Note: the PDK is modified. The flow below ran on IHP SG13G2 with a modified .lib file, in which the cells' delays, pin capacitances and power were randomly rescaled. The results are therefore not those of the original IHP SG13G2. The other PDK files (.lef, .gds, wire RC) are unchanged.

--- src/rtl/fetch_pkg.sv ---
// Shared types and constants for the instruction fetch stage.
// Includes the fetch FSM state encoding, the reset NOP and the PC step.
package fetch_pkg;

  typedef enum logic [1:0] {
    S_IDLE    = 2'd0,
    S_WAIT    = 2'd1,
    S_DISCARD = 2'd2,
    S_HOLD    = 2'd3
  } fetch_state_t;

  localparam logic [31:0] NOP_INSN = 32'h00000013;
  localparam int          PC_INCR  = 4;

endpackage

--- src/rtl/if_id_register.sv ---
// IF/ID pipeline register with load / bubble / hold control.
// Load wins over bubble; a bubble clears valid but keeps the payload.
module if_id_register
  import fetch_pkg::*;
#(
  parameter int BUS_DATA_WIDTH = 64,
  parameter int INSN_WIDTH     = 32
) (
  input  logic                      clk,
  input  logic                      reset_n,
  input  logic                      in_load,
  input  logic                      in_bubble,
  input  logic [INSN_WIDTH-1:0]     in_insn,
  input  logic [BUS_DATA_WIDTH-1:0] in_pc,
  output logic [INSN_WIDTH-1:0]     out_insn,
  output logic [BUS_DATA_WIDTH-1:0] out_pc,
  output logic                      out_valid
);

  logic [INSN_WIDTH-1:0]     r_insn;
  logic [BUS_DATA_WIDTH-1:0] r_pc;
  logic                      r_valid;

  always_ff @(posedge clk or negedge reset_n) begin
    if (!reset_n) begin
      r_insn  <= INSN_WIDTH'(NOP_INSN);
      r_pc    <= '0;
      r_valid <= 1'b0;
    end else if (in_load) begin
      r_insn  <= in_insn;
      r_pc    <= in_pc;
      r_valid <= 1'b1;
    end else if (in_bubble) begin
      r_valid <= 1'b0;
    end
  end

  assign out_insn  = r_insn;
  assign out_pc    = r_pc;
  assign out_valid = r_valid;

endmodule

--- src/rtl/instruction_fetch_stage.sv ---
// Fetch stage: owns the PC, handshakes with the I-cache and feeds IF/ID.
// A one-entry skid buffer catches a response that arrives while decode is blocked.
module instruction_fetch_stage
  import fetch_pkg::*;
#(
  parameter int                        BUS_DATA_WIDTH = 64,
  parameter int                        INSN_WIDTH     = 32,
  parameter logic [BUS_DATA_WIDTH-1:0] RESET_PC       = '0
) (
  input  logic                      clk,
  input  logic                      reset_n,
  input  logic                      in_stall,
  input  logic                      in_stall_from_dcache,
  input  logic                      in_redirect_valid,
  input  logic [BUS_DATA_WIDTH-1:0] in_redirect_pc,
  output logic                      out_icache_req,
  output logic [BUS_DATA_WIDTH-1:0] out_icache_addr,
  input  logic                      in_icache_resp_valid,
  input  logic [INSN_WIDTH-1:0]     in_icache_resp_insn,
  output logic                      out_stall_from_icache,
  output logic [INSN_WIDTH-1:0]     out_insn,
  output logic [BUS_DATA_WIDTH-1:0] out_pc,
  output logic                      out_valid
);

  fetch_state_t              r_state, w_state_next;
  logic [BUS_DATA_WIDTH-1:0] r_pc, w_pc_next;
  logic [INSN_WIDTH-1:0]     r_skid_insn;
  logic [BUS_DATA_WIDTH-1:0] r_skid_pc;

  logic                      w_blocked;
  logic [BUS_DATA_WIDTH-1:0] w_redirect_tgt;
  logic [BUS_DATA_WIDTH-1:0] w_pc_plus;
  logic                      w_skid_load;
  logic                      w_ifid_load;
  logic                      w_ifid_bubble;
  logic [INSN_WIDTH-1:0]     w_ifid_insn;
  logic [BUS_DATA_WIDTH-1:0] w_ifid_pc;

  assign w_blocked      = in_stall | in_stall_from_dcache;
  assign w_redirect_tgt = in_redirect_pc & ~BUS_DATA_WIDTH'(3);
  assign w_pc_plus      = r_pc + BUS_DATA_WIDTH'(PC_INCR);

  always_ff @(posedge clk or negedge reset_n) begin
    if (!reset_n) begin
      r_state     <= S_IDLE;
      r_pc        <= RESET_PC;
      r_skid_insn <= '0;
      r_skid_pc   <= '0;
    end else begin
      r_state <= w_state_next;
      r_pc    <= w_pc_next;
      if (w_skid_load) begin
        r_skid_insn <= in_icache_resp_insn;
        r_skid_pc   <= r_pc;
      end
    end
  end

  always_comb begin
    w_state_next          = r_state;
    w_pc_next             = r_pc;
    w_skid_load           = 1'b0;
    w_ifid_load           = 1'b0;
    w_ifid_bubble         = 1'b0;
    w_ifid_insn           = in_icache_resp_insn;
    w_ifid_pc             = r_pc;
    out_icache_req        = 1'b0;
    out_stall_from_icache = 1'b0;
    unique case (r_state)
      S_IDLE: begin
        out_stall_from_icache = 1'b1;
        w_state_next          = S_WAIT;
      end
      S_WAIT: begin
        out_icache_req        = 1'b1;
        out_stall_from_icache = ~in_icache_resp_valid;
        if (in_redirect_valid) begin
          // A response in the redirect cycle is wrong-path; with none, one is still owed.
          w_pc_next     = w_redirect_tgt;
          w_ifid_bubble = 1'b1;
          w_state_next  = in_icache_resp_valid ? S_WAIT : S_DISCARD;
        end else if (in_icache_resp_valid) begin
          w_pc_next = w_pc_plus;
          if (w_blocked) begin
            w_skid_load  = 1'b1;
            w_state_next = S_HOLD;
          end else begin
            w_ifid_load = 1'b1;
          end
        end else if (!w_blocked) begin
          w_ifid_bubble = 1'b1;
        end
      end
      S_DISCARD: begin
        out_stall_from_icache = 1'b1;
        if (in_redirect_valid) w_pc_next = w_redirect_tgt;
        if (in_icache_resp_valid) w_state_next = S_WAIT;
        if (!w_blocked) w_ifid_bubble = 1'b1;
      end
      S_HOLD: begin
        w_ifid_insn = r_skid_insn;
        w_ifid_pc   = r_skid_pc;
        if (in_redirect_valid) begin
          w_pc_next     = w_redirect_tgt;
          w_ifid_bubble = 1'b1;
          w_state_next  = S_WAIT;
        end else if (!w_blocked) begin
          w_ifid_load  = 1'b1;
          w_state_next = S_WAIT;
        end
      end
      default: w_state_next = S_IDLE;
    endcase
  end

  assign out_icache_addr = r_pc;

  if_id_register #(
    .BUS_DATA_WIDTH(BUS_DATA_WIDTH),
    .INSN_WIDTH    (INSN_WIDTH)
  ) u_if_id (
    .clk      (clk),
    .reset_n  (reset_n),
    .in_load  (w_ifid_load),
    .in_bubble(w_ifid_bubble),
    .in_insn  (w_ifid_insn),
    .in_pc    (w_ifid_pc),
    .out_insn (out_insn),
    .out_pc   (out_pc),
    .out_valid(out_valid)
  );

endmodule

--- config.mk ---
export PLATFORM = ihp-sg13g2
export DESIGN_NAME = instruction_fetch_stage
export DESIGN_NICKNAME = d
export VERILOG_FILES = /design/src/rtl/fetch_pkg.sv /design/src/rtl/if_id_register.sv /design/src/rtl/instruction_fetch_stage.sv
export SDC_FILE = /design/constraint.sdc
export NUM_CORES = 1
export LEC_CHECK = 0
export BUFFER_PORTS_ARGS = -buffer_cell sg13g2_buf_2
export CORE_MARGIN = 17
export CORE_UTILIZATION = 56
export CTS_CLUSTER_DIAMETER = 30
export DETAILED_ROUTE_END_ITERATION = 10
export GPL_TIMING_DRIVEN = 0
export LIB_FILES = /design/modified/sg13g2_stdcell_typ_1p20V_25C.lib
export PLACE_DENSITY = 0.89
export SYNTH_ARGS = -nofsm -noshare
export SYNTH_HDL_FRONTEND = slang
export SYNTH_SLANG_ARGS = --single-unit
--- constraint.sdc ---
create_clock -name clk -period 3 [get_ports clk]
set_input_delay 0 -clock clk [delete_from_list [all_inputs] [get_ports clk]]
set_output_delay 0 -clock clk [all_outputs]
set_load 0.01 [all_outputs]
--- ihp-sg13g2_excerpts/config.mk ---
# Some lines of ihp-sg13g2/config.mk
# A value set with ?= is a default, which the design's own settings replace.
export DONT_USE_CELLS += \
sg13g2_lgcp_1 \
sg13g2_sighold \
sg13g2_slgcp_1 \
sg13g2_dfrbp_2
export IO_PLACER_V ?= Metal2
export IO_PLACER_H ?= Metal3
export CORE_MARGIN ?= 17.5
export PLACE_DENSITY ?= 0.65
export MIN_ROUTING_LAYER    ?= Metal2
export MAX_ROUTING_LAYER    ?= Metal5
--- ihp-sg13g2_excerpts/tech.lef ---
# Some lines of ihp-sg13g2/lef/sg13g2_tech.lef
LAYER Metal1
  TYPE ROUTING ;
  DIRECTION HORIZONTAL ;
  PITCH 0.42 ;
  WIDTH 0.16 ;
END Metal1
LAYER Metal2
  TYPE ROUTING ;
  DIRECTION VERTICAL ;
  PITCH 0.48 ;
  WIDTH 0.20 ;
END Metal2
LAYER Metal3
  TYPE ROUTING ;
  DIRECTION HORIZONTAL ;
  PITCH 0.42 ;
  WIDTH 0.20 ;
END Metal3
LAYER Metal4
  TYPE ROUTING ;
  DIRECTION VERTICAL ;
  PITCH 0.48 ;
  WIDTH 0.20 ;
END Metal4
LAYER Metal5
  TYPE ROUTING ;
  DIRECTION HORIZONTAL ;
  PITCH 0.42 ;
  WIDTH 0.20 ;
END Metal5
# Some lines of ihp-sg13g2/lef/sg13g2_stdcell.lef
SITE CoreSite
  CLASS CORE ;
  SIZE 0.48 BY 3.78 ;
END CoreSite
--- ihp-sg13g2_excerpts/setRC.tcl ---
# Some lines of ihp-sg13g2/setRC.tcl
# kohm/um and pF/um, for estimates until the routed wires are extracted.
set_layer_rc -layer Metal2 -resistance 2.53519E-03 -capacitance 1.69121E-04
set_layer_rc -layer Metal3 -resistance 1.54329E-03 -capacitance 1.82832E-04
set_layer_rc -layer Metal4 -resistance 6.31424E-04 -capacitance 1.66454E-04
set_layer_rc -layer Metal5 -resistance 6.84051E-04 -capacitance 8.57431E-05
set_wire_rc -signal -resistance 2.07259E-03 -capacitance 1.73072E-04
set_wire_rc -clock -resistance 2.48603E-03 -capacitance 1.44812E-04
--- ihp-sg13g2_excerpts/modified/cells.lib ---
/* modified .lib: these are not the original PDK's values */
/* An excerpt, not the whole library; the values are the modified ones that the flow read. Cells:
   for some kinds of gate, the type with the most total area after synthesis of run 1. It also
   covers part of the worst setup path after layout of run 1. Delay tables are given for some arcs
   of that path, cut to the rows and columns near its slews and loads. Further tables are examples,
   with their first few index points only. Everything else is left out. */
/* /design/modified/sg13g2_stdcell_typ_1p20V_25C.lib (modified) */
library (sg13g2_stdcell_typ_1p20V_25C) {
  delay_model : table_lookup;
  capacitive_load_unit (1,pf);
  leakage_power_unit : "1pW";
  time_unit : "1ns";
  voltage_unit : "1V";
  nom_voltage : 1.2;
  power_lut_template (POWER_7x7ds1) {
    variable_1 : input_transition_time;
    variable_2 : total_output_net_capacitance;
  }
  lu_table_template (TIMING_DELAY_7x7ds1) {
    variable_1 : input_net_transition;
    variable_2 : total_output_net_capacitance;
  }
  power_lut_template (passive_POWER_7x1ds1) {
    variable_1 : input_transition_time;
  }
  cell (sg13g2_a21oi_1) {
    area : 9.072;
    cell_leakage_power : 153.399;
    pin (Y) {
      direction : "output";
      function : "!((A1*A2)+B1)";
      max_capacitance : 0.3;
      timing () {
        related_pin : "A1";
        timing_sense : negative_unate;
        timing_type : combinational;
        cell_rise (TIMING_DELAY_7x7ds1) {
          index_1 ("0.0186, 0.0966, 0.174");
          index_2 ("0.001, 0.0234");
          values ( \
            "0.0647361, 0.24661", \
            "0.100254, 0.291404", \
            "0.119697, 0.329064" \
          );
        }
      }
    }
    pin (A1) {
      direction : "input";
      capacitance : 0.00250155;
    }
    pin (A2) {
      direction : "input";
      capacitance : 0.00253108;
    }
    pin (B1) {
      direction : "input";
      capacitance : 0.00238898;
    }
  }
  cell (sg13g2_and2_1) {
    area : 9.072;
    cell_leakage_power : 210.543;
    pin (X) {
      direction : "output";
      function : "(A*B)";
      max_capacitance : 0.3;
      timing () {
        related_pin : "A";
        timing_sense : positive_unate;
        timing_type : combinational;
        cell_rise (TIMING_DELAY_7x7ds1) {
          index_1 ("0.0186, 0.0966");
          index_2 ("0.001, 0.0234");
          values ( \
            "0.104087, 0.212079", \
            "0.154625, 0.264145" \
          );
        }
      }
    }
    pin (A) {
      direction : "input";
      capacitance : 0.00282224;
    }
    pin (B) {
      direction : "input";
      capacitance : 0.00281509;
    }
  }
  cell (sg13g2_buf_1) {
    area : 7.2576;
    cell_leakage_power : 173.198;
    pin (X) {
      direction : "output";
      function : "A";
      max_capacitance : 0.3;
      timing () {
        related_pin : "A";
        timing_sense : positive_unate;
        timing_type : combinational;
        cell_rise (TIMING_DELAY_7x7ds1) {
          index_1 ("0.0186, 0.0966, 0.174");
          index_2 ("0.039, 0.0648");
          values ( \
            "0.21927, 0.31853", \
            "0.266167, 0.365272", \
            "0.295793, 0.395065" \
          );
        }
        cell_fall (TIMING_DELAY_7x7ds1) {
          index_1 ("0.0186, 0.0966, 0.174, 0.3294");
          index_2 ("0.001, 0.0234");
          values ( \
            "0.0727237, 0.14889", \
            "0.117964, 0.196148", \
            "0.145481, 0.22558", \
            "0.183161, 0.268533" \
          );
        }
      }
    }
    pin (A) {
      direction : "input";
      capacitance : 0.00194652;
    }
  }
  cell (sg13g2_dfrbpq_1) {
    area : 48.9888;
    cell_leakage_power : 490.095;
    pin (Q) {
      direction : "output";
      function : "IQ";
      max_capacitance : 0.3;
      timing () {
        related_pin : "CLK";
        timing_sense : non_unate;
        timing_type : rising_edge;
        cell_rise (TIMING_DELAY_7x7ds1) {
          index_1 ("0.0186, 0.0966");
          index_2 ("0.001, 0.0234");
          values ( \
            "0.26573, 0.376645", \
            "0.329601, 0.441493" \
          );
        }
      }
    }
    pin (CLK) {
      direction : "input";
      capacitance : 0.00285277;
      internal_power () {
        rise_power (passive_POWER_7x1ds1) {
          index_1 ("0.0186, 0.0966, 0.174");
          values ( \
            "0.00662808, 0.0063963, 0.00641214" \
          );
        }
      }
    }
    pin (D) {
      direction : "input";
      capacitance : 0.00146221;
    }
    pin (RESET_B) {
      direction : "input";
      capacitance : 0.00523926;
    }
    ff (IQ,IQN) {
      clear : "RESET_B'";
      clocked_on : "CLK";
      next_state : "D";
    }
  }
  cell (sg13g2_inv_1) {
    area : 5.4432;
    cell_leakage_power : 105.215;
    pin (Y) {
      direction : "output";
      function : "!(A)";
      max_capacitance : 0.3;
      timing () {
        related_pin : "A";
        timing_sense : negative_unate;
        timing_type : combinational;
        cell_rise (TIMING_DELAY_7x7ds1) {
          index_1 ("0.0186, 0.0966");
          index_2 ("0.001, 0.0234");
          values ( \
            "0.0265285, 0.109517", \
            "0.0513851, 0.164319" \
          );
        }
      }
    }
    pin (A) {
      direction : "input";
      capacitance : 0.0028101;
    }
  }
  cell (sg13g2_mux2_1) {
    area : 18.144;
    cell_leakage_power : 468.044;
    pin (X) {
      direction : "output";
      function : "(!S*A0)+(S*A1)";
      max_capacitance : 0.3;
      timing () {
        related_pin : "A0";
        timing_sense : positive_unate;
        timing_type : combinational;
        cell_rise (TIMING_DELAY_7x7ds1) {
          index_1 ("0.0186, 0.0966");
          index_2 ("0.001, 0.0234");
          values ( \
            "0.100314, 0.189982", \
            "0.145406, 0.235497" \
          );
        }
      }
      internal_power () {
        related_pin : "S";
        rise_power (POWER_7x7ds1) {
          index_1 ("0.0186, 0.0966");
          index_2 ("0.001, 0.0234, 0.039");
          values ( \
            "0.00490146, 0.00510698, 0.00512183", \
            "0.00485213, 0.00504723, 0.00507877" \
          );
        }
      }
    }
    pin (A0) {
      direction : "input";
      capacitance : 0.00247469;
    }
    pin (A1) {
      direction : "input";
      capacitance : 0.0025673;
    }
    pin (S) {
      direction : "input";
      capacitance : 0.00449478;
    }
  }
  cell (sg13g2_nand2_1) {
    area : 7.2576;
    cell_leakage_power : 93.4324;
    pin (Y) {
      direction : "output";
      function : "!(A*B)";
      max_capacitance : 0.3;
    }
    pin (A) {
      direction : "input";
      capacitance : 0.00328996;
    }
    pin (B) {
      direction : "input";
      capacitance : 0.00339506;
    }
  }
  cell (sg13g2_nand4_1) {
    area : 10.8864;
    pin (Y) {
      direction : "output";
      function : "!(A*B*C*D)";
      max_capacitance : 0.3;
      timing () {
        related_pin : "B";
        timing_sense : negative_unate;
        timing_type : combinational;
        cell_fall (TIMING_DELAY_7x7ds1) {
          index_1 ("0.3294, 0.6408");
          index_2 ("0.001, 0.0234, 0.039");
          values ( \
            "0.240264, 0.619939, 0.837961", \
            "0.30361, 0.77485, 1.01854" \
          );
        }
      }
    }
    pin (A) {
      direction : "input";
      capacitance : 0.00327297;
    }
    pin (B) {
      direction : "input";
      capacitance : 0.00343179;
    }
    pin (C) {
      direction : "input";
      capacitance : 0.00345314;
    }
    pin (D) {
      direction : "input";
      capacitance : 0.00341925;
    }
  }
  cell (sg13g2_nor2_1) {
    area : 7.2576;
    cell_leakage_power : 83.7527;
    pin (Y) {
      direction : "output";
      function : "!(A+B)";
      max_capacitance : 0.3;
    }
    pin (A) {
      direction : "input";
      capacitance : 0.00297987;
    }
    pin (B) {
      direction : "input";
      capacitance : 0.00286068;
    }
  }
  cell (sg13g2_nor3_2) {
    area : 16.3296;
    pin (Y) {
      direction : "output";
      function : "!(A+B+C)";
      max_capacitance : 0.6;
      timing () {
        related_pin : "A";
        timing_sense : negative_unate;
        timing_type : combinational;
        cell_rise (TIMING_DELAY_7x7ds1) {
          index_1 ("0.0186, 0.0966, 0.174");
          index_2 ("0.001, 0.0468");
          values ( \
            "0.127771, 0.502359", \
            "0.173649, 0.552424", \
            "0.200888, 0.592203" \
          );
        }
      }
    }
    pin (A) {
      direction : "input";
      capacitance : 0.0056445;
    }
    pin (B) {
      direction : "input";
      capacitance : 0.00563676;
    }
    pin (C) {
      direction : "input";
      capacitance : 0.00546041;
    }
  }
  cell (sg13g2_o21ai_1) {
    area : 9.072;
    cell_leakage_power : 115.242;
    pin (Y) {
      direction : "output";
      function : "!((A1+A2)*B1)";
      max_capacitance : 0.3;
      timing () {
        related_pin : "A1";
        timing_sense : negative_unate;
        timing_type : combinational;
        cell_rise (TIMING_DELAY_7x7ds1) {
          index_1 ("0.0186, 0.0966");
          index_2 ("0.001, 0.0234");
          values ( \
            "0.114967, 0.384638", \
            "0.163999, 0.440375" \
          );
        }
      }
      internal_power () {
        related_pin : "B1";
        rise_power (POWER_7x7ds1) {
          index_1 ("0.0186, 0.0966, 0.174");
          index_2 ("0.001, 0.0234");
          values ( \
            "0.00139817, 0.00182217", \
            "0.00127155, 0.00162731", \
            "0.00139397, 0.00150788" \
          );
        }
      }
    }
    pin (A1) {
      direction : "input";
      capacitance : 0.0032704;
    }
    pin (A2) {
      direction : "input";
      capacitance : 0.00324038;
    }
    pin (B1) {
      direction : "input";
      capacitance : 0.00311334;
    }
  }
  cell (sg13g2_or2_1) {
    area : 9.072;
    cell_leakage_power : 116.044;
    pin (X) {
      direction : "output";
      function : "(A+B)";
      max_capacitance : 0.3;
      timing () {
        related_pin : "A";
        timing_sense : positive_unate;
        timing_type : combinational;
        cell_rise (TIMING_DELAY_7x7ds1) {
          index_1 ("0.0186, 0.0966");
          index_2 ("0.001, 0.0234");
          values ( \
            "0.0868047, 0.188405", \
            "0.144037, 0.246443" \
          );
        }
      }
    }
    pin (A) {
      direction : "input";
      capacitance : 0.00204906;
    }
    pin (B) {
      direction : "input";
      capacitance : 0.00190661;
    }
  }
  cell (sg13g2_tielo) {
    area : 7.2576;
    cell_leakage_power : 76.3594;
    pin (L_LO) {
      direction : "output";
      function : "0";
    }
  }
}
(results with the modified .lib)
The excerpt's cells in the synthesized netlist of run 1:

Instances and area
* dfrbpq_1: number 253, area 12394.2 sq um
* mux2_1: number 100, area 1814.4 sq um
* o21ai_1: number 164, area 1487.8 sq um
* a21oi_1: number 125, area 1134.0 sq um
* buf_1: number 130, area 943.5 sq um
* nand2_1: number 126, area 914.5 sq um
* and2_1: number 81, area 734.8 sq um
* nor2_1: number 78, area 566.1 sq um
* nand4_1: number 32, area 348.4 sq um
* inv_1: number 31, area 168.7 sq um
* or2_1: number 10, area 90.7 sq um
* nor3_2: number 1, area 16.3 sq um
* tielo: number 1, area 7.3 sq um
* other types (18): number 223, area 2601.4 sq um
* total: number 1355, area 23222.1 sq um

Cell delays on the worst setup path of the routed design of run 1:

Extracted parasitics: loads include the wires, and delays are computed at the effective capacitance, not at the whole load.

* path kind: register to register
* clock arrival at the launching flip-flop: 0.5432 ns

Arc by arc
* dfrbpq_1: timing arc CLK->Q, edges rise->rise, wire delay to the input 0.0000 ns, input transition 0.0295 ns, load 0.0111 pF, arc delay 0.3245 ns, output arrival 0.8677 ns
* buf_1: timing arc A->X, edges rise->rise, wire delay to the input 0.0002 ns, input transition 0.0920 ns, load 0.0604 pF, arc delay 0.3448 ns, output arrival 1.2126 ns
* nand2_2: timing arc B->Y, edges rise->fall, wire delay to the input 0.0014 ns, input transition 0.3447 ns, load 0.0310 pF, arc delay 0.3363 ns, output arrival 1.5503 ns
* buf_1: timing arc A->X, edges fall->fall, wire delay to the input 0.0005 ns, input transition 0.2482 ns, load 0.0212 pF, arc delay 0.2378 ns, output arrival 1.7886 ns
* nor3_2: timing arc A->Y, edges fall->rise, wire delay to the input 0.0005 ns, input transition 0.1076 ns, load 0.0245 pF, arc delay 0.3724 ns, output arrival 2.1615 ns
* nand4_1: timing arc B->Y, edges rise->fall, wire delay to the input 0.0002 ns, input transition 0.3378 ns, load 0.0145 pF, arc delay 0.4725 ns, output arrival 2.6342 ns
* buf_2: timing arc A->X, edges fall->fall, wire delay to the input 0.0001 ns, input transition 0.3742 ns, load 0.0104 pF, arc delay 0.2427 ns, output arrival 2.8770 ns
* buf_1: timing arc A->X, edges fall->fall, wire delay to the input 0.0001 ns, input transition 0.0584 ns, load 0.0093 pF, arc delay 0.1245 ns, output arrival 3.0015 ns
* o21ai_1: timing arc A1->Y, edges fall->rise, wire delay to the input 0.0002 ns, input transition 0.0532 ns, load 0.0191 pF, arc delay 0.3565 ns, output arrival 3.3582 ns
* nand4_1: timing arc B->Y, edges rise->fall, wire delay to the input 0.0006 ns, input transition 0.3733 ns, load 0.0074 pF, arc delay 0.3613 ns, output arrival 3.7201 ns

* arrival time: 3.7202 ns
* required time: 3.2175 ns
* slack: -0.5026 ns

(results with the modified .lib)
==> results of run 1 <==
[metrics by stage]
stage	hold WS [ns]	worst slack [ns]
floorplan	0.165	0.283
global placement	0.289	-2.06
detailed placement	0.295	-1.07
CTS	0.000126	-0.0848
global route	0.00571	-0.355
finish	0.0175	-0.503
[cell families after synthesis]
logic type             count (synthesis)  share of synthesized area (%)
AND/OR/NAND/NOR                      481                           18.7
AO/OA/AOI/OAI                        336                           13.9
buffers and inverters                184                           6.13
flip-flops                           253                           53.4
other                                  1                         0.0313
multiplexers                         100                           7.81
[timing repair]
| item | CTS | global route |
|---|---|---|
| setup buffers | 36 | 41 |
| pin swaps | 18 | 33 |
| hold endpoints to repair | 108 | 2 |
| endpoints found under the setup margin | 224 | 219 |
| gates resized for setup | 59 | 130 |
| hold buffers | 76 | 2 |
[per-layer routing]
metal	global-route usage [%]	up-vias	part of all wire, %
Metal3	26.9	2253	38
Metal4	8.38	394	22
Metal5	0.0665	-	2.1
Metal1	-	6251	-
Metal2	45.5	7495	38
[worst paths after layout]
check,startpoint,to,slack [ns],depth (start not counted)
min in group asynchronous,reset_n,u_if_id.out_pc[42],0.27,3
hold reg to reg,r_skid_insn[1],r_skid_insn[1],0.51,1
setup reg to reg,out_icache_addr[35],out_icache_addr[59],-0.50,9
setup / recovery,out_icache_addr[35],out_icache_addr[59],-0.50,9
max in group asynchronous,reset_n,u_if_id.out_insn[26],1.02,7
hold / removal,in_redirect_pc[8],out_icache_addr[8],0.02,4
[layout by cell type (no fill, tap or decap), types with 12 or more instances in the layout]
cell type | netlist | final
sg13g2_inv_1 | 31 | 51
sg13g2_nor2_1 | 78 | 72
sg13g2_a21o_1 | 12 | 12
sg13g2_a21oi_1 | 125 | 125
sg13g2_buf_16 | 2 | 100
sg13g2_dfrbpq_1 | 253 | 248
sg13g2_o21ai_1 | 164 | 164
sg13g2_nand2b_1 | 13 | 13
sg13g2_a22oi_1 | 12 | 12
sg13g2_buf_4 | 0 | 23
sg13g2_nand2_1 | 126 | 123
sg13g2_nor3_1 | 27 | 19
sg13g2_and3_1 | 20 | 19
sg13g2_mux2_1 | 100 | 100
sg13g2_and2_1 | 81 | 81
sg13g2_nand3_1 | 39 | 39
sg13g2_a221oi_1 | 23 | 23
sg13g2_buf_2 | 19 | 330
sg13g2_nand3b_1 | 17 | 17
sg13g2_and4_1 | 18 | 17
sg13g2_nand4_1 | 32 | 32
sg13g2_buf_8 | 2 | 34
sg13g2_inv_2 | 0 | 16
sg13g2_dlygate4sd3_1 | 0 | 78
sg13g2_buf_1 | 130 | 238
[cell type report]
type	count	area share (%)
clock inverter	38	0.724
tie	4	0.0852
buffer	152	4.28
sequential	253	36.4
multi-input combinational	917	28.0
timing repair buffer	547	16.5
inverter	31	0.495
clock buffer	104	13.5
[worst max-delay path, delay by kind of cell (launching register included)]
kind | cells | cell delay (ns)
simple gates | 4 | 1.54
flops | 1 | 0.32
compound gates | 1 | 0.36
buf+inv | 4 | 0.94
[power by group through the flow]
stage	clock network [mW]	logic [mW]	registers, mW
6_report	6.84	3.58	4.41
5_1_grt	6.94	3.70	4.46
4_1_cts	6.67	2.99	4.27
3_5_place_dp	0	2.73	4.26
3_3_place_gp	0	2.54	4.23
2_1_floorplan	0	1.23	4.28
[sequential cells by signal, summed over array words and instances (netlist names)]
name,flops
r_state,2
r_skid_pc,62
out_icache_addr,62
u_if_id.out_pc,62
r_skid_insn,32
u_if_id.out_insn,32
u_if_id.out_valid,1
==> impl_metrics.prom, run 1 <==
# TYPE chip_impl_metric gauge
chip_impl_info{name="run_status",value="finished with violations"} 1
chip_impl_info{name="violations",value="max-fanout violations, negative setup slack"} 1
chip_impl_metric{name="routedLengthmetal2",unit="mm"} 37.0
chip_impl_metric{name="numCtsBuffers",unit=""} 83
chip_impl_metric{name="max-cap-violations",unit=""} 0
chip_impl_metric{name="synth-seq-cells",unit=""} 253
chip_impl_metric{name="total_negative_setup_slack",unit="ns"} -6.90
chip_impl_metric{name="instances_no_fill",unit=""} 2046
chip_impl_metric{name="seq_power_share",unit="%"} 29.7
chip_impl_metric{name="clock_latency",unit="ns"} 0.55
chip_impl_metric{name="die-area",unit="um^2"} 56500
chip_impl_metric{name="timing.critical_path.arrival",unit="ns"} 3.72
chip_impl_metric{name="fanout_violations",unit=""} 1
chip_impl_metric{name="comb_power_share",unit="%"} 24.1
chip_impl_metric{name="path_clk_slew",unit="ns"} 0.04
chip_impl_metric{name="skew_final",unit="ns"} 0.0158
chip_impl_info{name="cpMaxStageDelayCell",value="sg13g2_nand4_1"} 1
chip_impl_metric{name="placedInstanceArea",unit="um^2"} 26600
chip_impl_metric{name="row_count",unit=""} 53
chip_impl_info{name="ys_top_cells_by_area",value="sg13g2_dfrbpq_1, sg13g2_mux2_1, sg13g2_o21ai_1, sg13g2_a21oi_1, sg13g2_buf_1"} 1
chip_impl_metric{name="design_power_total",unit="mW"} 14.8
chip_impl_metric{name="tapCellCount",unit=""} 0
chip_impl_info{name="critical-path-top-cell-by-count",value="sg13g2_buf_1"} 1
chip_impl_metric{name="final_net_count",unit=""} 2091
chip_impl_metric{name="final.setup.worst_slack",unit="ns"} -0.503
chip_impl_metric{name="grt_antenna_before_repair",unit=""} 0
chip_impl_metric{name="nFillCells",unit=""} 1105
chip_impl_metric{name="report.final.hold_viol_count",unit=""} 0
chip_impl_metric{name="cp_slowest_stage_delay",unit="ns"} 0.47
chip_impl_info{name="synth-main-ff-cell",value="sg13g2_dfrbpq_1"} 1
chip_impl_metric{name="p_sw_share",unit="%"} 31.3
chip_impl_metric{name="postRouteWirelength",unit="mm"} 97.7
chip_impl_info{name="worstHoldPathType",value="primary input to flip-flop"} 1
chip_impl_metric{name="dp_hpwl",unit="mm"} 51.3
chip_impl_metric{name="post_route_cells_drive_above_1_share",unit="%"} 26.3
chip_impl_metric{name="netlist_instances",unit=""} 1355
chip_impl_metric{name="global_route_wire_length_before_repair",unit="mm"} 123
chip_impl_metric{name="synth-seq-area-share",unit="%"} 53.4
chip_impl_info{name="cp-end-kind",value="flip-flop"} 1
chip_impl_metric{name="cts.sinks",unit=""} 253
chip_impl_metric{name="routed-wl-metal3",unit="mm"} 37.2
chip_impl_metric{name="postLayoutCoreUtil",unit="%"} 83.8
chip_impl_metric{name="floorplan.initialDensity",unit="%"} 57.1
chip_impl_metric{name="detail_route.iter0.violations",unit=""} 2461
chip_impl_info{name="tritoncts_clock_tree",value="built"} 1
chip_impl_metric{name="slew_viol_final",unit=""} 0
chip_impl_metric{name="htreeDepth",unit=""} 4
chip_impl_metric{name="tightestPinTransition",unit="ns"} 0.748
chip_impl_info{name="synth_top_cell_by_area",value="sg13g2_dfrbpq_1"} 1
chip_impl_metric{name="first_pass_iters",unit=""} 8
chip_impl_metric{name="die_height",unit="um"} 238
chip_impl_info{name="crit_start_category",value="flip-flop"} 1
chip_impl_info{name="synth_most_common_cell",value="sg13g2_dfrbpq_1"} 1
chip_impl_metric{name="antenna_violating_nets_post_route",unit=""} 0
chip_impl_metric{name="global_route.overflow_total",unit=""} 0
chip_impl_metric{name="p_per_area",unit="nW/um^2"} 435
chip_impl_metric{name="die_wd",unit="um"} 238
chip_impl_metric{name="route.detailed.drc",unit=""} 0
chip_impl_metric{name="post-place-cells",unit=""} 1750
chip_impl_metric{name="area.sequential",unit="um^2"} 12400
chip_impl_metric{name="cellInternalPower",unit="mW"} 10.2
chip_impl_metric{name="avgSynthCellArea",unit="um^2"} 17.1
chip_impl_info{name="timing_worst_setup_path_type",value="flip-flop to flip-flop"} 1
chip_impl_metric{name="design_area",unit="um^2"} 34100
chip_impl_metric{name="detail_route.vias_per_cell",unit=""} 8.01
chip_impl_metric{name="p_switching",unit="mW"} 4.65
chip_impl_metric{name="yosys.cell_types.count",unit=""} 31
chip_impl_metric{name="place.gp.congestion",unit=""} 0.561
chip_impl_metric{name="crit_path_time_final",unit="ns"} 3.50
chip_impl_metric{name="mappedNetlistArea",unit="um^2"} 23200
chip_impl_metric{name="achievable-frequency",unit="GHz"} 0.285
chip_impl_metric{name="worst_ir_drop_vdd",unit="uV"} 5970
chip_impl_metric{name="floorplan.core_area",unit="um^2"} 40700
chip_impl_metric{name="worst_ep_required_time",unit="ns"} 3.22
chip_impl_metric{name="cts.path.max_buffers",unit=""} 3
chip_impl_metric{name="diodes",unit=""} 0
chip_impl_metric{name="slew_headroom",unit="%"} 70.2
chip_impl_metric{name="buffer_ports.inserted",unit=""} 256
chip_impl_metric{name="multiInputGateArea",unit="um^2"} 9560
chip_impl_metric{name="synth.yosys.warnings",unit=""} 1
chip_impl_info{name="cts.root.buffer_cell",value="sg13g2_buf_8"} 1
chip_impl_metric{name="design.portCount",unit=""} 265
chip_impl_info{name="crit_path_cell_trace",value="buf_1 -> nand2_2 -> buf_1 -> nor3_2 -> nand4_1 -> buf_2 -> buf_1 -> o21ai_1 -> nand4_1"} 1
chip_impl_metric{name="avgRoutedWirePerCell",unit="um"} 47.8
chip_impl_metric{name="wl_metal4",unit="mm"} 21.4
chip_impl_info{name="yosys-top-cells-count",value="sg13g2_dfrbpq_1, sg13g2_o21ai_1, sg13g2_buf_1"} 1
chip_impl_metric{name="worst-path-max-fanout",unit=""} 6
chip_impl_metric{name="vias",unit=""} 16393
chip_impl_metric{name="grt_pass1_vias",unit=""} 14669
chip_impl_metric{name="area_growth",unit="%"} 46.7
chip_impl_metric{name="min_period_over_period",unit="%"} 117
chip_impl_metric{name="pin_count_of_the_biggest_net_entering_global_routing",unit=""} 17
chip_impl_metric{name="p_clk_share",unit="%"} 46.1
chip_impl_metric{name="grt_usage",unit="%"} 19.4
chip_impl_metric{name="setup_violations",unit=""} 59
chip_impl_metric{name="top_area_cell_type_share_of_the_netlist_area",unit="%"} 53.4
chip_impl_metric{name="p_leak",unit="nW"} 1130
(Power assumes the default switching activity.)
==> inputs of run 2 (changes only) <==
--- a/config.mk
+++ b/config.mk
@@ -7,12 +7,13 @@
 export LEC_CHECK = 0
 export BUFFER_PORTS_ARGS = -buffer_cell sg13g2_buf_2
 export CORE_MARGIN = 17
-export CORE_UTILIZATION = 56
+export CORE_UTILIZATION = 45
 export CTS_CLUSTER_DIAMETER = 30
 export DETAILED_ROUTE_END_ITERATION = 10
 export GPL_TIMING_DRIVEN = 0
+export HOLD_SLACK_MARGIN = 0.05
 export LIB_FILES = /design/modified/sg13g2_stdcell_typ_1p20V_25C.lib
-export PLACE_DENSITY = 0.89
+export PLACE_DENSITY = 0.75
 export SYNTH_ARGS = -nofsm -noshare
 export SYNTH_HDL_FRONTEND = slang
 export SYNTH_SLANG_ARGS = --single-unit
(results with the modified .lib)
==> run 2 against run 1 <==
The run ends with max-fanout violations unresolved. Clock-buffer cell count is 3 higher. Routed wire length is 25% lower. Setup slack better by 0.57 ns. Final cell count is 0.73% lower. First-iteration DRC count is 47% lower. Highest routed layer unchanged.
==> impl_metrics.prom, run 2 (synthesis gave the netlist of run 1 again) <==
# TYPE chip_impl_metric gauge
chip_impl_metric{name="tapCellCount",unit=""} 0
chip_impl_metric{name="fanout_violations",unit=""} 1
chip_impl_metric{name="design.portCount",unit=""} 265
chip_impl_info{name="crit_start_category",value="flip-flop"} 1
chip_impl_metric{name="path_depth",unit=""} 12
chip_impl_metric{name="avgRoutedWirePerCell",unit="um"} 36.3
chip_impl_metric{name="floorplan.initialDensity",unit="%"} 46.0
chip_impl_metric{name="multiInputGateArea",unit="um^2"} 9520
chip_impl_metric{name="max-cap-violations",unit=""} 0
chip_impl_metric{name="post_route_cells_drive_above_1_share",unit="%"} 24.9
chip_impl_metric{name="post-place-cells",unit=""} 1750
chip_impl_metric{name="min_period_over_period",unit="%"} 97.9
chip_impl_metric{name="p_per_area",unit="nW/um^2"} 417
chip_impl_metric{name="tightestPinTransition",unit="ns"} 0.639
chip_impl_metric{name="grt_antenna_before_repair",unit=""} 0
chip_impl_metric{name="critical_path_buf_inv_count",unit=""} 8
chip_impl_metric{name="grt_usage",unit="%"} 13.6
chip_impl_metric{name="htreeDepth",unit=""} 4
chip_impl_metric{name="die_height",unit="um"} 261
chip_impl_metric{name="placedInstanceArea",unit="um^2"} 26600
chip_impl_metric{name="worst-path-max-fanout",unit=""} 8
chip_impl_metric{name="cp_slowest_stage_delay",unit="ns"} 0.29
chip_impl_metric{name="postRouteWirelength",unit="mm"} 73.7
chip_impl_info{name="cts.root.buffer_cell",value="sg13g2_buf_8"} 1
chip_impl_info{name="run_status",value="finished with violations"} 1
chip_impl_info{name="violations",value="max-fanout violations"} 1
chip_impl_metric{name="path_clk_slew",unit="ns"} 0.03
chip_impl_metric{name="min_delay_path_depth",unit=""} 4
chip_impl_metric{name="area.sequential",unit="um^2"} 12400
chip_impl_metric{name="floorplan.core_area",unit="um^2"} 50500
chip_impl_metric{name="worst_ep_required_time",unit="ns"} 3.23
chip_impl_metric{name="worst_hold_slack",unit="ns"} 0.0749
chip_impl_metric{name="timing.critical_path.arrival",unit="ns"} 3.16
chip_impl_metric{name="design_area",unit="um^2"} 33800
chip_impl_metric{name="design_power_total",unit="mW"} 14.1
chip_impl_metric{name="die_wd",unit="um"} 261
chip_impl_metric{name="pin_count_of_the_biggest_net_entering_global_routing",unit=""} 17
chip_impl_metric{name="route.detailed.drc",unit=""} 0
chip_impl_metric{name="skew_final",unit="ns"} 0.00914
chip_impl_info{name="worstHoldPathType",value="primary input to flip-flop"} 1
chip_impl_info{name="mostFrequentLayoutCell",value="sg13g2_buf_2"} 1
chip_impl_info{name="cp-end-kind",value="flip-flop"} 1
chip_impl_metric{name="cts.sinks",unit=""} 253
chip_impl_metric{name="place.gp.congestion",unit=""} 0.537
chip_impl_metric{name="slew_headroom",unit="%"} 74.5
chip_impl_metric{name="row_count",unit=""} 59
chip_impl_info{name="cpMaxStageDelayCell",value="sg13g2_dfrbpq_1"} 1
chip_impl_info{name="layout_common_cells",value="sg13g2_buf_2, sg13g2_dfrbpq_1, sg13g2_buf_1"} 1
chip_impl_info{name="tritoncts_clock_tree",value="built"} 1
chip_impl_metric{name="crit_path_time_final",unit="ns"} 2.94
chip_impl_metric{name="dp_hpwl",unit="mm"} 53.1
chip_impl_metric{name="total_negative_setup_slack",unit="ns"} 0
chip_impl_metric{name="buffer_ports.inserted",unit=""} 256
chip_impl_metric{name="setup_violations",unit=""} 0
chip_impl_metric{name="ff2ff_path_depth",unit=""} 12
chip_impl_metric{name="antenna_violating_nets_post_route",unit=""} 0
chip_impl_metric{name="detail_route.iter0.violations",unit=""} 1299
chip_impl_metric{name="die-area",unit="um^2"} 68200
chip_impl_metric{name="detail_route.vias_per_cell",unit=""} 6.70
chip_impl_metric{name="postLayoutCoreUtil",unit="%"} 66.9
chip_impl_metric{name="cts.path.max_buffers",unit=""} 3
chip_impl_metric{name="grt_pass1_vias",unit=""} 13198
chip_impl_info{name="critical-path-top-delay-family",value="buffers and inverters"} 1
chip_impl_metric{name="slew_viol_final",unit=""} 0
chip_impl_metric{name="worst_ir_drop_vdd",unit="uV"} 10600
chip_impl_metric{name="global_route_wire_length_before_repair",unit="mm"} 105
chip_impl_metric{name="first_pass_iters",unit=""} 5
chip_impl_info{name="critical-path-top-cell-by-count",value="sg13g2_buf_2"} 1
chip_impl_metric{name="final.setup.worst_slack",unit="ns"} 0.0639
chip_impl_metric{name="p_leak",unit="nW"} 1860
chip_impl_metric{name="report.final.hold_viol_count",unit=""} 0
chip_impl_metric{name="achievable-frequency",unit="GHz"} 0.341
chip_impl_info{name="crit_path_cell_trace",value="buf_1 -> buf_2 -> nand2b_2 -> inv_1 -> nand2_1 -> buf_4 -> buf_1 -> buf_2 -> buf_2 -> buf_2 -> nor2_1 -> a221oi_1"} 1
chip_impl_metric{name="area_growth",unit="%"} 45.5
chip_impl_metric{name="clock_latency",unit="ns"} 0.54
chip_impl_metric{name="instances_no_fill",unit=""} 2031
chip_impl_info{name="grt_setup_unrepaired",value="true"} 1
chip_impl_metric{name="diodes",unit=""} 0
chip_impl_info{name="timing_worst_setup_path_type",value="flip-flop to flip-flop"} 1
chip_impl_metric{name="global_route.overflow_total",unit=""} 0
chip_impl_metric{name="numCtsBuffers",unit=""} 88
chip_impl_metric{name="pre_cts_setup_slack",unit="ns"} -1.08
chip_impl_metric{name="nFillCells",unit=""} 2246
chip_impl_metric{name="vias",unit=""} 13609
chip_impl_metric{name="final_net_count",unit=""} 2075
## run 2: final cells by class
cell class	instances	share of cell area [%]
Sequential cell	253	36.7
Multi-Input combinational cell	917	28.2
Buffer	152	3.81
Inverter	31	0.499
Tie cell	4	0.0859
Timing Repair Buffer	526	16.1
Clock buffer	107	13.8
Clock inverter	41	0.811
## run 2: repair_timing
item,4_1_cts,5_1_grt
endpoints found under the hold margin,123,0
setup buffers,22,22
resized for setup,58,61
hold buffers,90,0
setup endpoints to repair,220,172
pin swaps,13,22
## run 2: worst paths after layout
path,start,to,slack [ns]
max,r_state[1],out_icache_addr[27],0.06
min,in_redirect_pc[60],out_icache_addr[60],0.07
max reg2reg,r_state[1],out_icache_addr[27],0.06
min reg2reg,r_skid_insn[11],r_skid_insn[11],0.51
max in group asynchronous,reset_n,out_icache_addr[16],1.32
min in group asynchronous,reset_n,u_if_id.out_insn[15],0.32
## run 2: power by group
part           total [mW]  internal [mW]  switching, mW
registers            4.26           3.78          0.476
clock network        6.82           5.21           1.61
logic                3.02           1.22           1.81
total                14.1           10.2           3.89
## run 2: layer usage
layer / wire length, um / GRT usage, %
Metal3: 31200 / 20.5
Metal2: 33600 / 33.7
Metal4: 8760 / 2.03
Metal5: 147 / 0
## run 2: worst register-to-register path: cells and delay by family (launching register included)
| kind | cells | stage delay (ns) |
|---|---|---|
| AND/OR/NAND/NOR | 3 | 0.49 |
| AO/OA/AOI/OAI | 1 | 0.27 |
| flip-flops | 1 | 0.29 |
| buffers and inverters | 8 | 1.57 |
==> inputs of run 3 (changes only) <==
--- a/config.mk
+++ b/config.mk
@@ -8,6 +8,7 @@
 export BUFFER_PORTS_ARGS = -buffer_cell sg13g2_buf_2
 export CORE_MARGIN = 17
 export CORE_UTILIZATION = 45
+export CTS_BUF_LIST = sg13g2_buf_16
 export CTS_CLUSTER_DIAMETER = 30
 export DETAILED_ROUTE_END_ITERATION = 10
 export GPL_TIMING_DRIVEN = 0
(results with the modified .lib)
==> run 3 against run 2 <==
Highest routed layer unchanged. Critical path depth down 2. The flow still finishes with violations (max-fanout violations). Routed wire length is 1.7% lower. Largest power group unchanged. Clock power fell by 2%. Final cell count down 1.0%. Global-route usage down 0.23 points. Largest cell class unchanged. Utilization down 0.87 points.
==> impl_metrics.prom, run 3 (synthesis gave the netlist of run 1 again) <==
# TYPE chip_impl_metric gauge
chip_impl_info{name="run_status",value="finished with violations"} 1
chip_impl_info{name="violations",value="max-fanout violations"} 1
chip_impl_metric{name="comb_power_share",unit="%"} 21.5
chip_impl_metric{name="placedInstanceArea",unit="um^2"} 26600
chip_impl_metric{name="total_negative_setup_slack",unit="ns"} 0
chip_impl_metric{name="ff2ff_path_depth",unit=""} 10
chip_impl_metric{name="crit_path_time_final",unit="ns"} 2.96
chip_impl_metric{name="grt_usage",unit="%"} 13.4
chip_impl_metric{name="row_count",unit=""} 59
chip_impl_metric{name="floorplan.core_area",unit="um^2"} 50500
chip_impl_metric{name="worst_hold_slack",unit="ns"} 0.0826
chip_impl_metric{name="seq_power_share",unit="%"} 30.5
chip_impl_metric{name="design_power_total",unit="mW"} 13.9
chip_impl_metric{name="path_clk_slew",unit="ns"} 0.03
chip_impl_metric{name="design_area",unit="um^2"} 33400
chip_impl_metric{name="report.final.hold_viol_count",unit=""} 0
chip_impl_metric{name="setup_violations",unit=""} 0
chip_impl_metric{name="slew_viol_final",unit=""} 0
chip_impl_info{name="tritoncts_clock_tree",value="built"} 1
chip_impl_info{name="worstHoldPathType",value="primary input to flip-flop"} 1
chip_impl_metric{name="numCtsBuffers",unit=""} 88
chip_impl_metric{name="fanout_violations",unit=""} 1
chip_impl_info{name="regToRegEndpoint",value="out_icache_addr[54]"} 1
chip_impl_metric{name="postRouteWirelength",unit="mm"} 72.4
chip_impl_metric{name="postLayoutCoreUtil",unit="%"} 66.0
chip_impl_metric{name="achievable-frequency",unit="GHz"} 0.338
chip_impl_metric{name="design.portCount",unit=""} 265
chip_impl_info{name="layout_common_cells",value="sg13g2_buf_2, sg13g2_dfrbpq_1, sg13g2_buf_1"} 1
chip_impl_metric{name="post-place-cells",unit=""} 1750
chip_impl_metric{name="post_route_cells_drive_above_1_share",unit="%"} 25.1
chip_impl_metric{name="min_delay_path_depth",unit=""} 3
chip_impl_metric{name="antenna_violating_nets_post_route",unit=""} 0
chip_impl_metric{name="cts.path.max_buffers",unit=""} 3
chip_impl_info{name="cpMaxStageDelayCell",value="sg13g2_dfrbpq_1"} 1
chip_impl_metric{name="pre_cts_setup_slack",unit="ns"} -1.08
chip_impl_info{name="grt_setup_unrepaired",value="true"} 1
chip_impl_info{name="crit_path_cell_trace",value="buf_8 -> nand4_1 -> nor4_2 -> buf_4 -> buf_1 -> buf_1 -> nand4_1 -> nor2_2 -> buf_2 -> a221oi_1"} 1
chip_impl_metric{name="cts.sinks",unit=""} 253
chip_impl_metric{name="cp_slowest_stage_delay",unit="ns"} 0.39
chip_impl_metric{name="place.gp.congestion",unit=""} 0.537
chip_impl_metric{name="max-cap-violations",unit=""} 0
chip_impl_metric{name="global_route.overflow_total",unit=""} 0
chip_impl_metric{name="worst-path-max-fanout",unit=""} 5
chip_impl_metric{name="grt_pass1_vias",unit=""} 13004
chip_impl_metric{name="p_per_area",unit="nW/um^2"} 417
chip_impl_metric{name="timing.critical_path.arrival",unit="ns"} 3.07
chip_impl_metric{name="diodes",unit=""} 0
chip_impl_metric{name="final.setup.worst_slack",unit="ns"} 0.0388
chip_impl_info{name="r2r-start",value="out_icache_addr[16]"} 1
chip_impl_info{name="mostFrequentLayoutCell",value="sg13g2_buf_2"} 1
chip_impl_metric{name="floorplan.initialDensity",unit="%"} 46.0
chip_impl_info{name="crit_start_category",value="flip-flop"} 1
chip_impl_metric{name="clock_latency",unit="ns"} 0.43
chip_impl_metric{name="avgRoutedWirePerCell",unit="um"} 36.0
chip_impl_metric{name="tightestPinTransition",unit="ns"} 0.645
chip_impl_metric{name="die_wd",unit="um"} 261
chip_impl_metric{name="instances_no_fill",unit=""} 2010
chip_impl_info{name="holdCritStartpoint",value="in_redirect_pc[55]"} 1
chip_impl_metric{name="vias",unit=""} 13424
chip_impl_metric{name="min_period_over_period",unit="%"} 98.7
chip_impl_metric{name="p_clk_share",unit="%"} 48.0
chip_impl_metric{name="detail_route.vias_per_cell",unit=""} 6.68
chip_impl_metric{name="dp_hpwl",unit="mm"} 53.1
chip_impl_metric{name="detail_route.iter0.violations",unit=""} 1125
chip_impl_info{name="timing_worst_setup_path_type",value="flip-flop to flip-flop"} 1
chip_impl_metric{name="skew_final",unit="ns"} 0.0114
chip_impl_metric{name="worst_ir_drop_vdd",unit="uV"} 8830
chip_impl_metric{name="grt_antenna_before_repair",unit=""} 0
chip_impl_metric{name="die-area",unit="um^2"} 68200
chip_impl_metric{name="final_net_count",unit=""} 2054
chip_impl_metric{name="global_route_wire_length_before_repair",unit="mm"} 104
chip_impl_info{name="cts.root.buffer_cell",value="sg13g2_buf_16"} 1
chip_impl_metric{name="cellInternalPower",unit="mW"} 10.1
chip_impl_metric{name="p_leak",unit="nW"} 1870
chip_impl_metric{name="route.detailed.drc",unit=""} 0
chip_impl_metric{name="p_sw_share",unit="%"} 27.8
chip_impl_metric{name="first_pass_iters",unit=""} 5
chip_impl_metric{name="slew_headroom",unit="%"} 74.3
chip_impl_metric{name="die_height",unit="um"} 261
chip_impl_metric{name="reg2reg_setup_slack",unit="ns"} 0.04
chip_impl_metric{name="tapCellCount",unit=""} 0
chip_impl_metric{name="area_growth",unit="%"} 43.6
chip_impl_metric{name="p_switching",unit="mW"} 3.87
chip_impl_metric{name="buffer_ports.inserted",unit=""} 256
chip_impl_metric{name="worst_ep_required_time",unit="ns"} 3.11
chip_impl_info{name="cp-end-kind",value="flip-flop"} 1
chip_impl_info{name="hold_end",value="out_icache_addr[55]"} 1
chip_impl_metric{name="pin_count_of_the_biggest_net_entering_global_routing",unit=""} 17
chip_impl_metric{name="htreeDepth",unit=""} 4
run 3: repair_timing:
action	CTS	global route
gates resized for setup	61	52
pin swaps	13	21
cloned	0	0
hold buffers	66	1
hold endpoints to repair	98	1
setup endpoints to repair	220	187
setup buffers	22	23
run 3: metal layers:
layer   wire length, um  global-route usage (%)
Metal2            33500                    32.6
Metal3            31100                    20.4
Metal4             7760                    2.27
Metal5               87                       0
run 3: layout make-up:
class / count / area, um^2
clock buffers: 100 / 4540
tie cells: 4 / 29.0
clock inverters: 48 / 350
inverters: 31 / 169
flip-flops and latches: 253 / 12400
fillers: 2297 / 17200
plain buffers: 153 / 1280
repair buffers: 504 / 5040
multi-input cells: 917 / 9550
run 3: worst max path at each step:
stage	startpoint	to	slack [ns]	depth (start not counted)
floorplan	out_icache_addr[15]	out_icache_addr[62]	0.28	6
global placement	reset_n	r_skid_pc[9]	-2.27	1
detailed placement	out_icache_addr[2]	out_icache_addr[41]	-1.08	9
CTS	out_icache_addr[43]	out_icache_addr[62]	0.005	7
global route	out_icache_addr[2]	out_icache_addr[46]	-0.06	12
finish	out_icache_addr[16]	out_icache_addr[54]	0.04	10
run 3: critical path: cells and delay by family (launching register included):
kind	cells	cell delay, ns
flops	1	0.39
buf+inv	5	0.93
compound gates	1	0.16
simple gates	4	1.16
run 3: power by group through the flow:
stage                     clock [mW]  sequential (mW)  combinational [mW]
after floorplan                    0             4.28                1.23
after global placement             0             4.23                2.60
after detailed placement           0             4.24                2.75
after CTS                       6.67             4.23                2.88
after global routing            6.86             4.34                3.26
final                           6.69             4.24                2.99
